$ cat src/rtl/cache_mem_arbiter.sv
// Purpose: shares one pmem port between I-cache and D-cache, one line transfer at a time (ARB_ROUND_ROBIN_EN: alternate on ties).
// Latency: grant on the edge a request is seen, strobe the cycle after, resp combinational with pmem_resp.
// Backpressure: a requester holds its level request until its resp pulse; the loser waits through one IDLE cycle.
module cache_mem_arbiter #(
    parameter int ADDR_W = 16,
    parameter int LINE_W = 128
) (
    input  logic              clk,
    input  logic              rst_n,
    input  logic              i_read,
    input  logic [ADDR_W-1:0] i_addr,
    output logic [LINE_W-1:0] i_rdata,
    output logic              i_resp,
    input  logic              d_read,
    input  logic              d_write,
    input  logic [ADDR_W-1:0] d_addr,
    input  logic [LINE_W-1:0] d_wdata,
    output logic [LINE_W-1:0] d_rdata,
    output logic              d_resp,
    output logic              pmem_read,
    output logic              pmem_write,
    output logic [ADDR_W-1:0] pmem_addr,
    output logic [LINE_W-1:0] pmem_wdata,
    input  logic [LINE_W-1:0] pmem_rdata,
    input  logic              pmem_resp
);

    typedef enum logic [1:0] {IDLE, SERVE_I, SERVE_D} state_t;

    state_t state, state_nxt;
    logic   op_write_q;
    logic   d_req;
    logic   grant_i;
    logic   grant_d;

    // A simultaneous read and write from the D-cache is a write-back first.
    assign d_req = d_read | d_write;

`ifdef ARB_ROUND_ROBIN_EN
    logic last_grant_d;

    always_ff @(posedge clk or negedge rst_n) begin
        if (!rst_n) begin
            last_grant_d <= 1'b1;
        end else if (grant_d) begin
            last_grant_d <= 1'b1;
        end else if (grant_i) begin
            last_grant_d <= 1'b0;
        end
    end

    assign grant_d = (state == IDLE) && d_req && (!i_read || !last_grant_d);
`else
    assign grant_d = (state == IDLE) && d_req;
`endif

    assign grant_i = (state == IDLE) && i_read && !grant_d;

    always_comb begin
        state_nxt = state;
        case (state)
            IDLE: begin
                if (grant_d) begin
                    state_nxt = SERVE_D;
                end else if (grant_i) begin
                    state_nxt = SERVE_I;
                end
            end
            SERVE_I: if (pmem_resp) state_nxt = IDLE;
            SERVE_D: if (pmem_resp) state_nxt = IDLE;
            default: state_nxt = IDLE;
        endcase
    end

    always_ff @(posedge clk or negedge rst_n) begin
        if (!rst_n) begin
            state <= IDLE;
        end else begin
            state <= state_nxt;
        end
    end

    // Latched copies drive pmem so requesters may change their inputs mid-transfer.
    always_ff @(posedge clk or negedge rst_n) begin
        if (!rst_n) begin
            pmem_addr  <= '0;
            pmem_wdata <= '0;
            op_write_q <= 1'b0;
        end else if (grant_d) begin
            pmem_addr  <= d_addr;
            pmem_wdata <= d_wdata;
            op_write_q <= d_write;
        end else if (grant_i) begin
            pmem_addr  <= i_addr;
            op_write_q <= 1'b0;
        end
    end

    always_comb begin
        pmem_read  = 1'b0;
        pmem_write = 1'b0;
        i_resp     = 1'b0;
        d_resp     = 1'b0;
        case (state)
            SERVE_I: begin
                pmem_read = 1'b1;
                i_resp    = pmem_resp;
            end
            SERVE_D: begin
                pmem_write = op_write_q;
                pmem_read  = ~op_write_q;
                d_resp     = pmem_resp;
            end
            default: ;
        endcase
    end

    assign i_rdata = pmem_rdata;
    assign d_rdata = pmem_rdata;

endmodule
$ cat config.mk
export PLATFORM = ihp-sg13g2
export DESIGN_NAME = cache_mem_arbiter
export DESIGN_NICKNAME = d
export VERILOG_FILES = /design/src/rtl/cache_mem_arbiter.sv
export SDC_FILE = /design/constraint.sdc
export NUM_CORES = 1
export LEC_CHECK = 0
export BUFFER_PORTS_ARGS = -buffer_cell sg13g2_buf_2
export CAP_MARGIN = 10
export CORE_AREA = 18 18 220 223
export CTS_CLUSTER_SIZE = 7
export DETAILED_ROUTE_END_ITERATION = 10
export DIE_AREA = 0 0 238 241
export PLACE_DENSITY = 0.64
export SLEW_MARGIN = 5
export SYNTH_ARGS = -nofsm -noshare
export SYNTH_HDL_FRONTEND = slang
export SYNTH_SLANG_ARGS = --single-unit
$ cat constraint.sdc
create_clock -name clk -period 2.2 [get_ports clk]
set_clock_uncertainty 0.1 [all_clocks]
set_input_delay 0.22 -clock clk [delete_from_list [all_inputs] [get_ports clk]]
set_output_delay 0.22 -clock clk [all_outputs]
set_load 0.02 [all_outputs]
After elaboration in Yosys (flattened, before gate mapping). Index checks and enable logic that the tools add are counted.

Logic and storage cells: 30. Output and inout port bits: 404. Input port bits: 294. Flip-flop bits (word level): 147.

Bitwise operators: 2. Reductions and logical operators: 8. Equal/unequal tests: 4. Multiplexer cells: 12.

Operators with widths (number): 16-bit 2-to-1 mux (2); 2-bit 2-to-1 mux (3); 1-bit 2-to-1 mux (5); 2-bit case mux with 2 select lines (1); 1-bit logical AND (3); 3-bit != test (second input constant) (1); 2-bit by 1-bit == test with 1-bit output (second input constant) (1); 2-bit == test (second input constant) (1); 2-bit zero test (1); 2-bit by 1-bit != test with 1-bit output (second input constant) (1); 1-bit case mux with 2 select lines (1); 2-bit AND reduction (1); 2-bit nonzero test (1); 2-bit OR reduction (1); 1-bit zero test (1); 1-bit NOT (1); 1-bit OR (1).

Longest topological paths before layout. Gate-level depths: netlist (run 1).

Word-level depth: 7. Mapped depth: 6. Mapped depth without buffers: 3.

Least setup slack after synthesis (run 1). No wires, ideal clock.

Path kind: register -> register. From: reg state[0]. To: reg pmem_wdata[100]. Arrival: 0.840 ns. Buffers on the path: 3. Cell stages (with the launch flop): 7. Path slack: 1.138 ns. Clock period less this slack: 1.062 ns. Cells stage by stage: dfrbpq_1 -> or2_1 -> buf_4 -> nor2_2 -> buf_8 -> buf_8 -> mux2_1.

Cells in the longest elaborated chain, start to end: 2.

Ends and longest elaborated chain: start, declared (line 30) `state_t state, state_nxt;`; start signal, assigned (line 79) `state <= state_nxt;`; 2-bit zero test (line 54) `assign grant_d = (state == IDLE) && d_req;`; 1-bit logical AND (line 54); end signal, assigned (line 91) `pmem_wdata <= d_wdata;`; end, declared (line 23) `output logic [LINE_W-1:0] pmem_wdata,`.

Every way passes these cells. A chain may end at the register's enable or synchronous reset.

Final worst setup path (run 1).
From: reg state[0]. To: reg pmem_addr[6].

Cells in the longest elaborated chain, start to end: 5. Elaborated cells between the ends (all ways): 7.

Ends and longest elaborated chain: 2-bit zero test * (line 54, 57); 1-bit logical AND (line 54); 1-bit zero test (line 57) `assign grant_i = (state == IDLE) && i_read && !grant_d;`; 1-bit logical AND (line 57); 2-bit nonzero test (no line); end signal, assigned (line 90) `pmem_addr <= d_addr;`; end signal, assigned (line 94) `pmem_addr <= i_addr;`; end, declared (line 22) `output logic [ADDR_W-1:0] pmem_addr,`.

Mark *: on every way between the ends. The rest lies on a longest branch, timed or not.

==> impl_metrics.yaml, run 1 <==
synth:
  ys.warnings.count: 1
  muxShareOfSynthArea: 0.187
  syn_avg_cell_area_um2: 19.7
  syn_area_um2: 12500
  synth_xor_area_frac: 0
  synth_comb_area_leader: "buffers and inverters"
  synth_compound_area_frac: 0.0210
  synth_largest_area_cell: "dfrbpq_1"
  syn_inst: 635
  synth_top_cells_by_area: "dfrbpq_1 58%, mux2_1 19%, buf_1 15%, buf_8 2.6%, a221oi_1 1.9%"
  synth-simple-area-share: 0.0219
  synthFlopType: "dfrbpq_1"
  synth_seq_cells: 147
  synthesis.nets: 929
  seq_area_frac_synth: 0.575
  synth.top_cell.area_share: 0.575
  ys_types: 19
cells_and_area:
  seq_area_um2: 7200
  final_nets: 1235
  area_growth_pct: 42.0
  drive_gt1_frac: 0.392
  nFillCells: 2230
  antenna_cells: 0
  instances_no_fill: 952
  multi_input_area_um2: 2880
  final_area_um2: 17800
sta:
  finalSetupViolations: 0
  drv_slew: 0
  final_hold_viol_count: 0
  post-route-period-util: 0.859
  hold_slack_ns: 0.0538
  fmax_ghz: 0.529
  tightest_slew_ns: 0.250
  rsz0062_at_grt: "false"
  slew_headroom: 0.900
  finalCriticalPeriod_ns: 1.89
  drv_fanout: 1
  fin_tns_setup_ns: 0
setup_path:
  critical_path.top_delay_family: "buffers and inverters"
  cp_max_fo: 8
  arrival_ns: 2.03
  path_common_cell: "buf_1"
  slowest_stage: "dlygate4sd3_1"
  critPathKind: "register to register"
  cp_slowest_stage_delay_ns: 0.41
  worstPathRequired_ns: 2.34
  r2r_cells: 7
  end_kind: "register"
  cp_num_buf_inv: 4
  worstSetupStartpointType: "register"
  crit_cells: 7
  crit_chain: "or2_1 > buf_1 > nor4_2 > buf_1 > buf_1 > a221oi_1 > dlygate4sd3_1"
worst_hold_path:
  whs_path_depth: 3
  holdCritPathClass: "input port to register"
drt:
  wl_metal4_um: 944
  routed_wl_um: 39500
  metal2Wirelength_um: 20200
  ant_nets: 0
  wl_metal3_um: 18400
  routedWlPerCell_um: 41.5
  first_pass_iters: 7
  drtIter0Drc: 261
  via_count: 5524
  topRoutingLayerUsed: "Metal5"
  route.detailed.drc: 0
  viasPerCell: 5.80
global_route:
  grt_pass1_wl_um: 55000
  antenna_found_initial: 0
  grt_pass1_vias: 6058
  grt_usage: 0.0867
  grt_max_degree: 17
  grt_overflow_total: 0
die:
  num_rows: 53
  die_h_um: 241
  die_w_um: 238
  core_area_um2: 40400
  pin_count: 698
  tap_cells: 0
  dieArea_um2: 57400
  start_util: 0.310
placed_design:
  io_buffers: 313
  dp_cells: 727
  dp_hpwl_um: 28700
  placed_area_um2: 13500
  gp_congestion: 0.667
flow_run:
  maxCapViolations: 0
clock_tree:
  cts.sink_count: 147
  clk_pin_slew_worst_paths_ns: 0.03
  clockBufferDepth: 3
  clkLatencyLatePin_ns: 0.36
  postCtsSetupBuffers: 0
  cts_root_buf: "buf_8"
  postCtsResizedCells: 0
  cts_buffers: 49
  tritoncts: "done"
  hold_buffers: 159
  htreeDepth: 5
pwr:
  cellPowerDensity_nw_per_um2: 738
  leakagePower_nw: 1610
  total_power_mw: 13.1
  ir_drop_mv: 10.5
status:
  status: "finished, violations left"
  violations: "fanout limit"
## routing by layer
| layer | vias to the layer above | GRT usage |
|---|---|---|
| Metal4 | 2 | 0.00670 |
| Metal5 | - | 0 |
| Metal3 | 140 | 0.144 |
| Metal2 | 2795 | 0.203 |
| Metal1 | 2587 | - |
## per-stage QoR
step / worst slack (ns) / util
after floorplan: 1.14 / -
after global placement: 0.735 / 0.335
after detailed placement: 0.720 / 0.335
after CTS: 0.336 / 0.438
after global routing: 0.183 / 0.440
final: 0.310 / 0.440
## cell usage after synthesis, types with 2 or more instances
library cell and count:
a221oi_1 16, buf_1 258, buf_2 2, buf_4 2, buf_8 14, dfrbpq_1 147, inv_1 35, mux2_1 129
nand2b_1 2, nor2_1 4, nor2_2 2, nor3_1 16, or2_1 2
## worst register-to-register path, delay by kind of cell, from the launching register on
family / cells / stage delay, ns
AO/OA/AOI/OAI: 1 / 0.13
buffers and inverters: 4 / 0.99
AND/OR/NAND/NOR: 2 / 0.34
flip-flops: 1 / 0.20
## cells by family after synthesis
family | Yosys count
AO/OA/AOI/OAI | 19
flip-flops | 147
AND/OR/NAND/NOR | 29
buffers and inverters | 311
multiplexers | 129
## flip-flops by register name, summed over array words and instances, names as in the netlist
name and flops:
pmem_addr 16, state 2, pmem_wdata 128, op_write_q 1
## layout by cell type (no fill, tap or decap), types with 2 or more instances in the layout
master,synthesis,layout
buf_16,0,16
dlygate4sd3_1,0,163
or2_1,2,2
nor2_2,2,2
a221oi_1,16,16
buf_1,258,47
inv_1,35,48
mux2_1,129,129
nor3_1,16,16
buf_8,14,34
nand2b_1,2,2
buf_2,2,320
nor2_1,4,4
dfrbpq_1,147,147
## power by group
group / switching, mW / total, mW / internal, mW
Sequential: 0.484 / 5.90 / 5.41
Clock: 0.984 / 3.16 / 2.17
Combinational: 2.00 / 4.06 / 2.05
## final timing paths
kind / from / to / slack [ns]
worst max-delay path: state[0]$_DFFE_PN0P_ / pmem_addr[6]$_DFFE_PN0P_ / 0.31
worst min-delay path: d_addr[2] / pmem_addr[2]$_DFFE_PN0P_ / 0.05
worst max register to register: state[0]$_DFFE_PN0P_ / pmem_addr[6]$_DFFE_PN0P_ / 0.31
worst min register to register: pmem_wdata[73]$_DFFE_PN0P_ / pmem_wdata[73]$_DFFE_PN0P_ / 0.21
max in group asynchronous: rst_n / pmem_wdata[98]$_DFFE_PN0P_ / 1.41
min in group asynchronous: rst_n / pmem_addr[10]$_DFFE_PN0P_ / 0.16
## cell type report
class	count	share of cell area
clock buffer	49	0.0846
multi-input combinational	177	0.162
inverter	35	0.0107
sequential	147	0.405
timing repair buffer	531	0.334
clock inverter	13	0.00398
No activity file was read; power rests on OpenSTA's default activity.
==> run 2, diff against run 1 <==
ABC_AREA = 1   (was unset)
CORE_AREA = 18 18 223 226   (was 18 18 220 223)
DIE_AREA = 0 0 241 244   (was 0 0 238 241)
PLACE_DENSITY = 0.63   (was 0.64)
==> run 2 against run 1 <==
Setup slack gained 0.33 ns; first-iteration DRC count shrank 7.7%; the flow still finishes with violations (fanout limit); critical endpoint is now pmem_wdata[109]$_DFFE_PN0P_; combinational power shrank 3%; sequential share of layout area grew 0.39 points; die area grew 2.5%; register-to-register slack gained 0.41 ns; final cell count grew 1.7%; largest cell class unchanged.
==> impl_metrics.yaml, run 2 <==
global_route:
  grt_pass1_wl_um: 51700
  antenna_found_initial: 0
  grt_overflow_total: 0
  grt_usage: 0.0803
  grt_pass1_vias: 6169
  grt_max_degree: 17
drt:
  ant_nets: 0
  wl_metal3_um: 18900
  drtIter0Drc: 241
  via_count: 5423
  routed_wl_um: 37100
  wl_metal4_um: 499
  viasPerCell: 5.60
  route.detailed.drc: 0
  first_pass_iters: 4
  routedWlPerCell_um: 38.3
  metal2Wirelength_um: 17700
pwr:
  cellPowerDensity_nw_per_um2: 741
  p_sw_frac: 0.269
  clockPowerShare: 0.244
  seqPwrFrac: 0.453
  ir_drop_mv: 9.49
  comb_power_share: 0.302
  leakagePower_nw: 1690
  p_switching_mw: 3.52
  p_int_mw: 9.53
cells_and_area:
  largest_registers: "pmem_wdata x128, pmem_addr x16, state x2"
  drive_gt1_frac: 0.384
  final_common_cell: "buf_2"
  final_area_um2: 17600
  area_growth_pct: 36.3
  instances_no_fill: 968
  final_nets: 1251
  max_flop_register: "pmem_wdata"
  final_cell_mix: "319 x buf_2, 147 x dfrbpq_1, 141 x dlygate4sd3_1"
  largest_reg_flops: 128
  antenna_cells: 0
synth:
  synth_most_common_cell: "buf_1"
  synth_xor_area_frac: 0
  synth.top_cell.area_share: 0.557
  netlist_top_cells_count: "258 x buf_1, 147 x dfrbpq_1, 128 x mux2_1"
  synth_comb_area_leader: "buffers and inverters"
  synth_largest_area_cell: "dfrbpq_1"
  synth_compound_area_frac: 0.00351
  synthFlopType: "dfrbpq_1"
  ys.warnings.count: 1
  synthesis.nets: 968
  synth-simple-area-share: 0.0596
  seq_area_frac_synth: 0.557
  syn_inst: 674
  ys_types: 17
  synth_seq_cells: 147
  muxShareOfSynthArea: 0.180
  syn_avg_cell_area_um2: 19.2
  syn_area_um2: 12900
  synth_top_cells_by_area: "dfrbpq_1 56%, mux2_1 18%, buf_1 14%, nand3_1 2.2%, buf_16 2.1%"
placed_design:
  dp_slack_ns: 0.607
  gp_congestion: 0.571
  io_buffers: 313
  dp_cells: 765
  dp_hpwl_um: 26800
  placed_area_um2: 13700
setup_path:
  critPathKind: "input port to register"
  crit-reg2reg-capture: "pmem_wdata[109]$_DFFE_PN0P_"
  cp_max_fo: 8
  r2r_cells: 6
  rrSetupSlack_ns: 0.72
  worstSetupStartpointType: "input port"
  arrival_ns: 1.72
  end_kind: "register"
  r2r-start: "state[0]$_DFFE_PN0P_"
  worstPathRequired_ns: 2.36
clock_tree:
  htreeDepth: 5
  cts_root_buf: "buf_8"
  tritoncts: "done"
  cts.sink_count: 147
  postCtsResizedCells: 0
  clockBufferDepth: 3
  clk_pin_slew_worst_paths_ns: 0.03
  clkLatencyLatePin_ns: 0.36
  cts_buffers: 49
die:
  dieArea_um2: 58800
  tap_cells: 0
  start_util: 0.310
  pin_count: 698
  die_w_um: 241
  core_area_um2: 41700
  die_h_um: 244
  num_rows: 54
worst_hold_path:
  whs_path_depth: 4
  worstHoldEndpoint: "pmem_addr[4]$_DFFE_PN0P_"
  holdCritPathClass: "input port to register"
  hp-start: "i_addr[4]"
sta:
  slew_headroom: 0.893
  tightest_slew_ns: 0.268
  rsz0062_at_grt: "false"
  finalCriticalPeriod_ns: 1.56
  fin_tns_setup_ns: 0
  post-route-period-util: 0.709
  hold_slack_ns: 0.0134
  finalSetupViolations: 0
  final_hold_viol_count: 0
  drv_slew: 0
  fmax_ghz: 0.641
  drv_fanout: 1
  setup_slack_ns: 0.641
status:
  status: "finished, violations left"
  violations: "fanout limit"
flow_run:
  maxCapViolations: 0
-- run 2: cell types whose count changed after synthesis, moves of 3 or more --
cell / delta
a221oi_1: -16
buf_16: +6
inv_1: -12
buf_8: -3
o21ai_1: +3
nand3_1: +32
nor3_1: -16
nand2b_1: +14
nand2_1: +35
-- run 2: cells by family (layout without fill, tap and decap cells) --
logic type,Yosys count,count (layout)
DFF,147,147
muxes,128,128
AOI/OAI and AO/OA,5,5
buffers and inverters,302,596
and+or+nand+nor,92,92
-- run 2: worst max-delay path by stage --
stage,start,slack [ns],end
2_1_floorplan,d_read,1.17,pmem_wdata[100]$_DFFE_PN0P_
3_3_place_gp,d_read,0.63,pmem_wdata[107]$_DFFE_PN0P_
3_5_place_dp,d_read,0.61,pmem_wdata[109]$_DFFE_PN0P_
4_1_cts,d_write,0.63,pmem_wdata[107]$_DFFE_PN0P_
5_1_grt,d_write,0.59,pmem_wdata[54]$_DFFE_PN0P_
6_report,d_write,0.64,pmem_wdata[109]$_DFFE_PN0P_
-- run 2: metal layers --
layer,vias to the layer above,track usage,part of all wire
Metal1,2628,-,-
Metal2,2699,0.171,0.48
Metal3,94,0.149,0.51
Metal4,2,0.00302,0.013
Metal5,-,0,0.00019
-- run 2: power by group through the flow --
| stage | logic, mW | clock network [mW] | registers, mW |
|---|---|---|---|
| floorplan | 2.03 | 0 | 6.57 |
| global placement | 3.75 | 0 | 5.92 |
| detailed placement | 3.78 | 0 | 5.91 |
| CTS | 3.94 | 3.23 | 5.91 |
| global route | 4.22 | 3.40 | 6.02 |
| finish | 3.95 | 3.19 | 5.91 |
-- run 2: critical path, cell delays in order --
cell,delay [ns]
dlygate4sd3_1,0.37
buf_2,0.09
inv_1,0.04
nand2_2,0.08
nand2_2,0.15
buf_2,0.16
buf_1,0.17
buf_1,0.24
mux2_1,0.21
-- run 2: final cells by class --
type	instances	area (um2)
fill	2384	24100
timing repair buffer	510	5560
clock inverter	13	70.8
sequential	147	7200
inverter	24	132
clock buffer	49	1500
multi-input combinational	225	3140
-- run 2: per-stage QoR --
stage / power, mW / util
floorplan: 8.60 / -
global placement: 9.67 / 0.329
detailed placement: 9.69 / 0.329
CTS: 13.1 / 0.422
global route: 13.6 / 0.422
finish: 13.1 / 0.422
-- run 2: repair_timing --
action / in CTS / in global routing
endpoints found under the hold margin: 142 / 0
setup buffers: 0 / 0
hold buffers: 141 / 0
